File: src/rtl/hex_display_pkg.sv
// Shared types and the hex glyph table for the seven-segment display controller.
package hex_display_pkg;

  // Active-low segment vector, bit order {g,f,e,d,c,b,a}.
  typedef logic [6:0] seg_t;

  // All segments off.
  localparam seg_t SEG_BLANK = 7'h7F;

  // Standard hex glyph table (active-low).
  function automatic seg_t hex_to_seg(input logic [3:0] nib);
    seg_t s;
    case (nib)
      4'h0: s = 7'h40;
      4'h1: s = 7'h79;
      4'h2: s = 7'h24;
      4'h3: s = 7'h30;
      4'h4: s = 7'h19;
      4'h5: s = 7'h12;
      4'h6: s = 7'h02;
      4'h7: s = 7'h78;
      4'h8: s = 7'h00;
      4'h9: s = 7'h10;
      4'hA: s = 7'h08;
      4'hB: s = 7'h03;
      4'hC: s = 7'h27;
      4'hD: s = 7'h21;
      4'hE: s = 7'h06;
      4'hF: s = 7'h0E;
      default: s = SEG_BLANK;
    endcase
    return s;
  endfunction

  // Counter width for a modulus of n, never narrower than one bit.
  function automatic int cnt_width(input int n);
    return (n > 1) ? $clog2(n) : 1;
  endfunction

endpackage

File: src/rtl/hex_display_ctrl_render.sv
// Combinational single-digit renderer: nibble plus blank flag to segment pattern.
module hex_digit_render
  import hex_display_pkg::*;
(
  input  logic [3:0] nibble,
  input  logic       blank,
  output seg_t       seg
);

  // Blank overrides the glyph lookup.
  assign seg = blank ? SEG_BLANK : hex_to_seg(nibble);

endmodule

File: src/rtl/hex_display_ctrl.sv
// Multi-digit hex seven-segment controller: static per-digit bus plus an
// anode-scanned single bus, with leading-zero blanking and blinking.
//
// Handshake: load is a single-cycle strobe with no ready; value is captured on
// every rising edge where load=1, and there is no back-pressure.
module hex_display_ctrl
  import hex_display_pkg::*;
#(
  parameter int DIGITS       = 4,
  parameter int SCAN_CYCLES  = 50000,
  parameter int BLINK_CYCLES = 12500000
) (
  input  logic                  clk,
  input  logic                  reset,
  input  logic                  load,
  input  logic [4*DIGITS-1:0]   value,
  input  logic                  blank_lz,
  input  logic                  blink_en,
  output logic [7*DIGITS-1:0]   hex_all,
  output logic [6:0]            seg,
  output logic [DIGITS-1:0]     an
);

  localparam int SCAN_W  = cnt_width(SCAN_CYCLES);
  localparam int BLINK_W = cnt_width(BLINK_CYCLES);
  localparam int IDX_W   = cnt_width(DIGITS);

  localparam logic [SCAN_W-1:0]  SCAN_LAST  = SCAN_W'(SCAN_CYCLES - 1);
  localparam logic [BLINK_W-1:0] BLINK_LAST = BLINK_W'(BLINK_CYCLES - 1);
  localparam logic [IDX_W-1:0]   IDX_LAST   = IDX_W'(DIGITS - 1);

  logic [4*DIGITS-1:0] disp;
  logic [SCAN_W-1:0]   scan_cnt;
  logic [IDX_W-1:0]    idx;
  logic [BLINK_W-1:0]  blink_cnt;
  logic                visible;

  logic [DIGITS-1:0]   zero_above;
  logic [DIGITS-1:0]   digit_blank;
  seg_t                rendered [DIGITS];
  logic [7*DIGITS-1:0] hex_next;
  seg_t                scan_seg;
  logic [DIGITS-1:0]   an_next;

  // Display register: captures value on load, otherwise holds.
  always_ff @(posedge clk) begin
    if (reset) begin
      disp <= '0;
    end else if (load) begin
      disp <= value;
    end
  end

  // Scan divider and digit index; index advances on the divider's terminal count.
  always_ff @(posedge clk) begin
    if (reset) begin
      scan_cnt <= '0;
      idx      <= '0;
    end else if (scan_cnt == SCAN_LAST) begin
      scan_cnt <= '0;
      idx      <= (idx == IDX_LAST) ? '0 : idx + 1'b1;
    end else begin
      scan_cnt <= scan_cnt + 1'b1;
    end
  end

  // Blink timer; parked at zero and visible while disabled so enabling starts
  // with a full visible half-period.
  always_ff @(posedge clk) begin
    if (reset || !blink_en) begin
      blink_cnt <= '0;
      visible   <= 1'b1;
    end else if (blink_cnt == BLINK_LAST) begin
      blink_cnt <= '0;
      visible   <= ~visible;
    end else begin
      blink_cnt <= blink_cnt + 1'b1;
    end
  end

  // Per-digit blank flags: hidden blink phase, or a leading zero above digit 0.
  always_comb begin
    logic run;
    run         = 1'b1;
    zero_above  = '0;
    digit_blank = '0;
    for (int i = DIGITS - 1; i >= 0; i--) begin
      run            = run & (disp[4*i +: 4] == 4'h0);
      zero_above[i]  = run;
      digit_blank[i] = ~visible | (blank_lz & zero_above[i] & (i != 0));
    end
  end

  for (genvar g = 0; g < DIGITS; g++) begin : g_digit
    hex_digit_render u_render (
      .nibble (disp[4*g +: 4]),
      .blank  (digit_blank[g]),
      .seg    (rendered[g])
    );
  end

  // Pack the static bus and select the scanned digit and its anode.
  always_comb begin
    hex_next = '0;
    scan_seg = SEG_BLANK;
    an_next  = '1;
    for (int i = 0; i < DIGITS; i++) begin
      hex_next[7*i +: 7] = rendered[i];
      if (idx == IDX_W'(i)) begin
        scan_seg   = rendered[i];
        an_next[i] = 1'b0;
      end
    end
  end

  // Output registers; reset drives everything dark.
  always_ff @(posedge clk) begin
    if (reset) begin
      hex_all <= '1;
      seg     <= SEG_BLANK;
      an      <= '1;
    end else begin
      hex_all <= hex_next;
      seg     <= scan_seg;
      an      <= an_next;
    end
  end

endmodule

File: config.mk
export PLATFORM = asap7
export DESIGN_NAME = hex_display_ctrl
export DESIGN_NICKNAME = d
export VERILOG_FILES = /design/src/rtl/hex_display_pkg.sv /design/src/rtl/hex_display_ctrl_render.sv /design/src/rtl/hex_display_ctrl.sv
export SDC_FILE = /design/constraint.sdc
export NUM_CORES = 1
export LEC_CHECK = 0
export BUFFER_PORTS_ARGS = -buffer_cell BUFx2_ASAP7_75t_R
export CAP_MARGIN = 10
export CORE_ASPECT_RATIO = 0.75
export CORE_MARGIN = 1
export CORE_UTILIZATION = 30
export CORNER = TC
export CTS_CLUSTER_SIZE = 12
export DETAILED_ROUTE_END_ITERATION = 8
export SETUP_SLACK_MARGIN = 5.0
export SLEW_MARGIN = 20
export SYNTH_ARGS = -nofsm -noshare
export SYNTH_HDL_FRONTEND = slang
export SYNTH_SLANG_ARGS = --single-unit
File: constraint.sdc
# times in ps, capacitances in fF
create_clock -name clk -period 530 [get_ports clk]
set_input_delay 106 -clock clk [delete_from_list [all_inputs] [get_ports clk]]
set_output_delay 106 -clock clk [all_outputs]
set_load 0.5 [all_outputs]
==> results.md, run 1 <==
* Outcome: complete, no violations
* Placer Congestion at 0.534
* Final #Nets at 659
* Syn-to-layout area delta at 16.2%
* H-tree depth at 4
* Maxcap violations at 0
* Total GRT Usage at 5.02%
* Adder-cell share of the synthesized area at 0.172%
* Critical path arrival at 426 ps
* Post-CTS setup buffer count at 0
* FF+latch count, synth at 126
* Slowest cell on the critical path: OA211x2
* Crit-path cells: OR5x1, OR4x1, AND3x1, OA211x2
* WHS Path Cells at 1
* Worst-path clk slew at 14 ps
* Finish-stage setup viols at 0
* WHS at 46.9 ps
* Initial Util at 30.9%
* Pint at 0.000601 W
* Critical path type: reg2reg
* Worst Tran Pin Value at 165 ps
* Final period util at 66.4%
* Combinational power share at 8.6%
* Synthesized area per cell at 0.132 um2
* WL M2 at 578 um
* Skew final at 6.71 ps
* WL M3 at 554 um
* CTS Buffer Depth at 2
* Unique masters post-synth at 31
* CTS Hold Buffers Added at 0
* Cell count after synthesis at 580
* Row Count at 50
* Core Region at 248 um2
* Net Sw Frac at 20.6%
* Synthesis Warnings at 1
* Total CTS buffers at 17
* M4 wire length at 90 um
* Post-route minimum period at 352 ps
* Post-Route WL at 1270 um
* Vias in the first global route at 4,344
* First-pass GRT wire length at 2040 um
* Top achievable clock speed at 2.84 GHz
* Syn nets at 601
* Drt pass-1 iters at 4
* Max VDD drop at 2.43 mV
* Layout cell share with drive strength beyond 1 at 28.9%
* Leakage at 79.5 nW
* First-iteration detailed-routing DRC count at 98
* Mapped Area at 76.5 um2
* Post-DP HPWL at 948 um
* IO Count at 60
* Worst path required time at 605 ps
* Vias/cell at 6.27
* Clock Root Buffer: BUFx4
* Largest net degree at the start of global routing at 33
* Clock power frac at 50.1%
* Max Slew Vio Count at 0
* Simple-Gate Fraction of Synth Area at 28.7%
* Worst Reg-to-Reg Cells at 4
* Min-Delay Path Class: reg2reg
* Setup tns final at 0 ps
* Die ar. at 324 um2
* Xor/xnor share of the synthesized area at 2.94%
* Largest family of logic cells by synthesized area: simple AND/OR/NAND/NOR gates
* Highest Signal Layer: M5
* Die height at 15.8 um
* DRC Markers at 0
* Register share of total power at 41.3%
* WL per Instance at 1.69 um
* CP Capture Type: register
* Worst Path Max Fanout at 24
* Final Hold Vio Count at 0
* Total clock sinks at 126
* CTS tree: built
* Setup crit start kind: register
* Post-CTS sizing at 0
* Routed Antenna Nets at 0
* Ant diodes at 0
* Input/output buffers at 59
* Post-synthesis compound-gate area fraction at 13.7%
* Sequential-to-total area share from yosys stat at 48.0%
* Clk Latency, worst-skew pair at 85 ps
* Net Sw Power at 0.000156 W
* Most frequent cells in the layout: 126 x DFFHQNx1, 78 x NAND2x1, 66 x INVx1
* Crit path largest cell delay at 75 ps
* Power Dens Cells at 8510 mW/mm2
* DR vias at 4,709
* Global route overflow at 0
* RSZ-0062 raised after global routing: false
* Die W at 20.4 um
* Worst rel slew slack at 48.3%
* Commonest non-fill, non-tap cell in the layout: DFFHQNx1
==> logic make-up (layout without fill, tap and decap cells) <==
family	after synthesis	count (layout)
DFF	126	126
adders and majority gates	1	1
and+or+nand+nor	245	245
AOI/OAI and AO/OA	101	101
xor gates and xnor gates	14	14
buffers and inverters	93	164
==> layer usage <==
layer  vias to the layer above  global-route usage, %
M7                           -                      0
M6                           0                      0
M5                           0                   1.45
M4                          51                   2.39
M3                         204                   8.83
M2                        2421                   12.1
M1                        2033                      -
==> critical path: cells and delay by family (launching register included) <==
kind,cells,cell delay [ps]
flops,1,67
simple gates,3,198
compound gates,1,75
==> final timing paths <==
check                                   from  slack [ps]            end
worst max-delay path            blink_cnt[0]         178  blink_cnt[21]
worst min register to register      register          47    hex_all[16]
worst min-delay path                register          47    hex_all[16]
worst max register to register  blink_cnt[0]         178  blink_cnt[21]
==> Yosys cell counts <==
cell / instances / share of area, %
AND3x2: 1 / 0.13
XOR2x2: 6 / 1.3
INVx1: 66 / 3.8
AO32x1: 1 / 0.15
BUFx6f: 2 / 0.38
AND4x1: 5 / 0.67
OAI21x1: 15 / 2.3
OR4x1: 15 / 2.0
OR2x4: 1 / 0.15
OA21x2: 13 / 1.7
XNOR2x2: 8 / 1.7
OR5x1: 2 / 0.30
MAJx2: 1 / 0.17
OR2x2: 27 / 3.1
OR4x2: 2 / 0.30
AND2x2: 24 / 2.7
AND5x1: 1 / 0.15
AND3x1: 49 / 5.6
BUFx3: 2 / 0.23
AND2x4: 1 / 0.19
BUFx2: 17 / 1.6
OAI22x1: 3 / 0.57
INVx2: 6 / 0.46
AO221x1: 7 / 1.3
NOR2x1: 15 / 1.7
NAND2x1: 78 / 8.9
OR3x1: 24 / 2.7
OA211x2: 6 / 0.91
AO22x1: 5 / 0.86
AO21x1: 51 / 5.8
DFFHQNx1: 126 / 48
==> power by group through the flow <==
stage	logic, W	clock network, W	registers (W)
after global routing	0.0000689	0.000393	0.000313
final	0.0000648	0.000379	0.000313
after global placement	0.0000657	0	0.000321
after CTS	0.0000656	0.000384	0.000313
after detailed placement	0.0000655	0	0.000321
after floorplan	0.0000492	0	0.000319
==> metrics by stage <==
stage	cell area, um2	total power (W)	util [%]	worst slack (ps)	cells
6_report	88.9	0.000757	35.9	178	751
5_1_grt	88.9	0.000776	35.9	164	751
4_1_cts	88.9	0.000762	35.9	178	751
3_5_place_dp	82.1	0.000387	33.1	140	719
3_3_place_gp	82.1	0.000387	33.1	144	719
2_1_floorplan	76.5	0.000368	-	209	580
==> layout make-up <==
class	count	area, um2
flip-flops and latches	126	36.7
multi-input cells	361	34.8
fillers	1127	159
well taps	100	2.92
clock buffers	30	6.66
repair buffers	60	4.39
inverters	72	3.24
clock inverters	2	0.146
Power figures use the tool's default switching activity.
==> inputs of run 2 (changes only) <==
==> constraint.sdc (replaced) <==
# times in ps, capacitances in fF
create_clock -name clk -period 340 [get_ports clk]
set_input_delay 68 -clock clk [delete_from_list [all_inputs] [get_ports clk]]
set_output_delay 68 -clock clk [all_outputs]
set_load 0.5 [all_outputs]
==> run 2 against run 1 <==
  * Combinational power is 60% higher
  * Total power is 49% higher
  * Sequential cell count stayed put
  * Via count is 1.8% higher
  * Register-to-register slack worse by 150 ps
  * Critical path depth is 1 higher
  * Largest cell class unchanged
  * Highest routed layer unchanged
==> results.md, run 2 (synthesis results as in run 1) <==
* Initial Util at 30.9%
* Vias in the first global route at 4,432
* Top achievable clock speed at 3.17 GHz
* Combinational power share at 9.2%
* Commonest non-fill, non-tap cell in the layout: DFFHQNx1
* Critical path type: reg2reg
* Die height at 15.8 um
* Worst Reg-to-Reg Cells at 5
* Post-place instance area at 83.6 um2
* Post-CTS setup buffer count at 0
* Post-Place Setup Slack at 28.2 ps
* Crit path largest cell delay at 70 ps
* Cell depth of the worst setup path at 5
* Die ar. at 324 um2
* Skew final at 7.43 ps
* Drt pass-1 iters at 2
* Fill cells at 1,130
* Die W at 20.4 um
* Ant diodes at 0
* Hold_sp: blink_en
* Setup tns final at 0 ps
* CTS tree: built
* Delay-heaviest family, CP: simple AND/OR/NAND/NOR gates
* DR vias at 4,794
* CTS Buffer Depth at 2
* Post-route minimum period at 316 ps
* RR Endpoint: blink_cnt[20]
* Placer Congestion at 0.530
* Largest net degree at the start of global routing at 19
* Outcome: complete, no violations
* Net Sw Frac at 22.6%
* Layout cell share with drive strength beyond 1 at 30.5%
* Clk Latency, worst-skew pair at 86 ps
* DRC Markers at 0
* H-tree depth at 4
* Routed Antenna Nets at 0
* Leakage at 81.0 nW
* Worst Path Max Fanout at 10
* Crit-path cells: OR4x1, OR4x1, OR4x1, XOR2x2, AND2x4
* WL per Instance at 1.70 um
* Pint at 0.000874 W
* Worst Tran Pin Value at 89.9 ps
* IO Count at 60
* Finish-stage setup viols at 0
* Syn-to-layout area delta at 17.2%
* Most frequent cells in the layout: 126 x DFFHQNx1, 78 x NAND2x1, 66 x INVx1
* Clock power frac at 47.7%
* Clock Root Buffer: BUFx4
* R2R Path Start: blink_cnt[8]
* Worst rel slew slack at 71.9%
* Slowest cell on the critical path: OR4x1
* Vias/cell at 6.26
* Post-DP HPWL at 982 um
* Final period util at 92.9%
* Final worst slack at 24.2 ps
* Post-CTS sizing at 0
* Critical path arrival at 386 ps
* Post-Route WL at 1300 um
* Min-Delay Path Class: in2reg
* Total GRT Usage at 5.06%
* Worst path required time at 410 ps
* Register share of total power at 43.1%
* Total CTS buffers at 17
* WHS Path Cells at 3
* Max VDD drop at 3.30 mV
* First-iteration detailed-routing DRC count at 129
* Power Dens Cells at 12,600 mW/mm2
* CP Capture Type: register
* Setup crit start kind: register
* Core Util, Final at 36.2%
* Worst Hold End: visible
* CTS Hold Buffers Added at 0
* Most frequent CP cell: OR4x1
* Maxcap violations at 0
* Final instance area at 89.7 um2
* Final Hold Vio Count at 0
* Worst-path clk slew at 15 ps
* Global route overflow at 0
* Final #Nets at 675
* Max Slew Vio Count at 0
* Net Sw Power at 0.000256 W
* CP bufs+invs at 0
* RSZ-0062 raised after global routing: false
* Total clock sinks at 126
* Row Count at 50
* Input/output buffers at 59
* First-pass GRT wire length at 2070 um
* Core Region at 248 um2
* Worst reg-to-reg setup slack at 24 ps
run 2: changes by cell type in the layout (fill, tap and decap cells not counted), sizes merged:
cell | previous run | this run
BUF | 90 | 100
INV | 74 | 79
run 2: through the flow:
stage	instances	hold slack (ps)	total power (W)
floorplan	580	48.8	0.000574
global placement	735	50.4	0.000606
detailed placement	735	50.7	0.000606
CTS	766	20.6	0.00114
global route	766	16.6	0.00116
finish	766	19.2	0.00113
run 2: layout make-up:
type / count / area (um2) / area share, %
Tap cell: 100 / 2.92 / 3.25
Clock buffer: 24 / 5.41 / 6.03
Clock inverter: 7 / 0.685 / 0.764
Timing Repair Buffer: 76 / 5.85 / 6.52
Inverter: 72 / 3.24 / 3.61
Multi-Input combinational cell: 361 / 34.8 / 38.8
Sequential cell: 126 / 36.7 / 41.0
run 2: worst max-delay path by stage:
stage | from | endpoint | slack [ps]
3_5_place_dp | load | register | 28
3_3_place_gp | load | register | 32
6_report | blink_cnt[8] | blink_cnt[20] | 24
2_1_floorplan | blink_cnt[0] | blink_cnt[20] | 30
5_1_grt | blink_cnt[8] | blink_cnt[20] | 19
4_1_cts | blink_cnt[8] | blink_cnt[20] | 28
run 2: routing by layer:
metal  global-route usage, %  vias up  routed length (um)
M7                         0        -                   0
M6                         0        0                   0
M5                      1.80        0                  44
M4                      2.06       56                  73
M3                      8.93      178                 580
M2                      12.1     2496                 603
M1                         -     2064                   -
run 2: power groups by stage:
stage | clock network [W] | registers, W | logic, W
after floorplan | 0 | 0.000498 | 0.0000767
after CTS | 0.000543 | 0.000488 | 0.000106
after global routing | 0.000560 | 0.000488 | 0.000110
after global placement | 0 | 0.000501 | 0.000106
after detailed placement | 0 | 0.000500 | 0.000105
final | 0.000538 | 0.000487 | 0.000104
run 2: tightest hold or removal path: cells and delay by family:
family        cells  cell delay, ps
simple gates      1              28
buf+inv           2              21
==> inputs of run 3 (changes only) <==
--- a/config.mk
+++ b/config.mk
@@ -6,7 +6,7 @@
 export NUM_CORES = 1
 export LEC_CHECK = 0
 export BUFFER_PORTS_ARGS = -buffer_cell BUFx2_ASAP7_75t_R
-export CAP_MARGIN = 10
+export CAP_MARGIN = 25
 export CORE_ASPECT_RATIO = 0.75
 export CORE_MARGIN = 1
 export CORE_UTILIZATION = 30
@@ -17,4 +17,6 @@
 export SLEW_MARGIN = 20
 export SYNTH_ARGS = -nofsm -noshare
 export SYNTH_HDL_FRONTEND = slang
+export SYNTH_HIERARCHICAL = 1
+export SYNTH_MINIMUM_KEEP_SIZE = 0
 export SYNTH_SLANG_ARGS = --single-unit
==> run 3 against run 2 <==
  * Total power fell by 37%
  * Area after synthesis fell by 3.0%
  * Maximum frequency rose by 1.7%
  * Setup slack improved by 5.4 ps
  * Largest power group is now sequential cells
  * Clock skew fell by 2.4 ps
  * Final cell count rose by 0.65%
  * Sequential power fell by 25%
  * Synthesized cell count rose by 4.8%
  * Critical path depth did not move
  * Global-route usage rose by 0.32 points
  * Sequential cell count fell by 28
==> results.md, run 3 <==
* Delay-heaviest family, CP: simple AND/OR/NAND/NOR gates
* Routed Antenna Nets at 0
* Crit-path cells: OR4x1, OR5x1, OR4x1, BUFx3, AND4x2
* Sequential-to-total area share from yosys stat at 38.5%
* Most frequent CP cell: OR4x1
* Vias in the first global route at 4,538
* Synthesized area per cell at 0.122 um2
* Final #Nets at 687
* Initial Util at 30.4%
* Post-route minimum period at 310 ps
* Total CTS buffers at 9
* Top achievable clock speed at 3.22 GHz
* Die ar. at 315 um2
* Mapped Area at 74.2 um2
* Biggest regs: hex_all x28, blink_cnt x24
* Row Count at 50
* Worst-path clk slew at 29 ps
* Post-CTS sizing at 0
* Most frequent cells in the layout: 109 x INVx1, 98 x DFFHQNx1, 59 x BUFx2
* Min-Delay Path Class: in2reg
* Synth top area share at 38.5%
* Top cells by area, synth: DFFHQNx1 39%, INVx1 6.4%, OR2x2 5.0%
* Syn nets at 629
* Top-count cell post-synth: INVx1
* Clock Root Buffer: BUFx4
* Fill cells at 1,159
* Setup crit start kind: register
* First-pass GRT wire length at 2200 um
* WL per Instance at 1.77 um
* Post-Place Setup Slack at 40.1 ps
* Slowest cell on the critical path: DFFHQNx1
* Clock power frac at 32.7%
* Placer Congestion at 0.548
* Worst path required time at 404 ps
* Finish-stage setup viols at 0
* Post-DP HPWL at 1060 um
* Critical path type: reg2reg
* Commonest non-fill, non-tap cell in the layout: INVx1
* Vias/cell at 6.66
* Syn-to-layout area delta at 11.5%
* Final Hold Vio Count at 0
* Clk Latency, worst-skew pair at 67 ps
* Crit path largest cell delay at 68 ps
* Max Slew Vio Count at 0
* Primary FF master, synth: DFFHQNx1
* CP Capture Type: register
* First-iteration detailed-routing DRC count at 195
* IO Count at 60
* Final worst slack at 29.6 ps
* Cell count after synthesis at 608
* Post-CTS setup buffer count at 0
* Placed cells at 755
* Critical path arrival at 375 ps
* Net Sw Power at 0.000179 W
* Post-Route WL at 1370 um
* Ant diodes at 0
* Synthesis Warnings at 36
* Setup tns final at 0 ps
* DRC Markers at 0
* Combinational power share at 16.3%
* Die W at 20.2 um
* Final Power at 0.000716 W
* Skew final at 5.04 ps
* Total clock sinks at 98
* Max VDD drop at 2.41 mV
* CTS tree: built
* Input/output buffers at 59
* Unique masters post-synth at 35
* Core Region at 244 um2
* FF+latch count, synth at 98
* Die height at 15.6 um
* Layout cell share with drive strength beyond 1 at 36.8%
* Worst rel slew slack at 58.1%
* Maxcap violations at 0
* RSZ-0062 raised after global routing: false
* Outcome: complete, no violations
* CTS Buffer Depth at 2
* Pint at 0.000537 W
* Power Dens Cells at 8660 mW/mm2
* Total GRT Usage at 5.38%
* Worst Path Max Fanout at 11
* Register share of total power at 51.0%
* Reg with most FFs: hex_all
* CP bufs+invs at 1
* Worst Tran Pin Value at 134 ps
* H-tree depth at 3
* Max FFs per register at 28
* Fin cells at 771
* Fraction of registers with async set/reset at 0%
* Net Sw Frac at 25.0%
* Drt pass-1 iters at 4
* Final period util at 91.3%
* Leading area contributor after synthesis: DFFHQNx1
* Largest net degree at the start of global routing at 40
* Leakage at 72.7 nW
* WHS at 46.3 ps
* Global route overflow at 0
* DR vias at 5,135
* Synth cell count leaders: 109 x INVx1, 98 x DFFHQNx1, 42 x OR2x2
* CTS Hold Buffers Added at 0
## run 3: cell types whose count changed after synthesis, moves of 8 or more
cell | before | now
AND4x2 | 0 | 14
OR3x1 | 24 | 36
DFFHQNx1 | 126 | 98
OR4x1 | 15 | 23
AO221x2 | 0 | 8
AO21x1 | 51 | 41
OR2x2 | 27 | 42
AND3x1 | 49 | 32
NAND2x1 | 78 | 34
INVx1 | 66 | 109
OA211x2 | 6 | 27
## run 3: per-layer routing
layer / routed length (um) / vias up / track usage, %
M6: 0 / 0 / 0
M5: 40 / 0 / 1.76
M1: - / 2171 / -
M7: 0 / - / 0
M3: 559 / 236 / 8.43
M4: 98 / 36 / 1.84
M2: 668 / 2692 / 14.6
## run 3: final timing paths
path | slack (ps) | cells after the start | endpoint | from
max | 30 | 5 | blink_cnt[10] | blink_cnt[18]
min | 46 | 4 | disp[14] | value[14]
max reg2reg | 30 | 5 | blink_cnt[10] | blink_cnt[18]
min reg2reg | 65 | 2 | blink_cnt[4] | blink_cnt[4]
## run 3: cells by family (layout without fill, tap and decap cells)
kind of cell	Yosys count	count (layout)	share of synthesized area (%)
compound gates	113	113	17.7
xor+xnor	8	8	1.73
fa+ha+maj	4	4	0.708
buf+inv	139	202	9.73
flops	98	98	38.5
simple gates	246	246	31.6
## run 3: layout make-up
| type | instances | area, um2 | share of cell area [%] |
|---|---|---|---|
| Multi-Input combinational cell | 371 | 38.4 | 46.4 |
| Sequential cell | 98 | 28.6 | 34.6 |
| Inverter | 113 | 5.06 | 6.12 |
| Clock inverter | 4 | 0.321 | 0.388 |
| Clock buffer | 12 | 1.91 | 2.31 |
| Timing Repair Buffer | 73 | 5.53 | 6.68 |
| Tap cell | 100 | 2.92 | 3.53 |
## run 3: power groups by stage
stage	combinational (W)	clock (W)	sequential [W]
after floorplan	0.0000902	0	0.000378
after global placement	0.000117	0	0.000380
after detailed placement	0.000117	0	0.000380
after CTS	0.000117	0.000240	0.000365
after global routing	0.000123	0.000248	0.000366
final	0.000116	0.000234	0.000365
## run 3: stage by stage
stage	util (%)	cell area, um2
6_report	33.9	82.7
5_1_grt	33.9	82.7
4_1_cts	33.9	82.7
3_5_place_dp	32.9	80.5
3_3_place_gp	32.9	80.5
2_1_floorplan	-	74.2
## run 3: worst register-to-register path: cells and delay by family, from the launching register on
kind                   cells  stage delay [ps]
buffers and inverters      1               41
DFF                        1               68
and+or+nand+nor            4              199
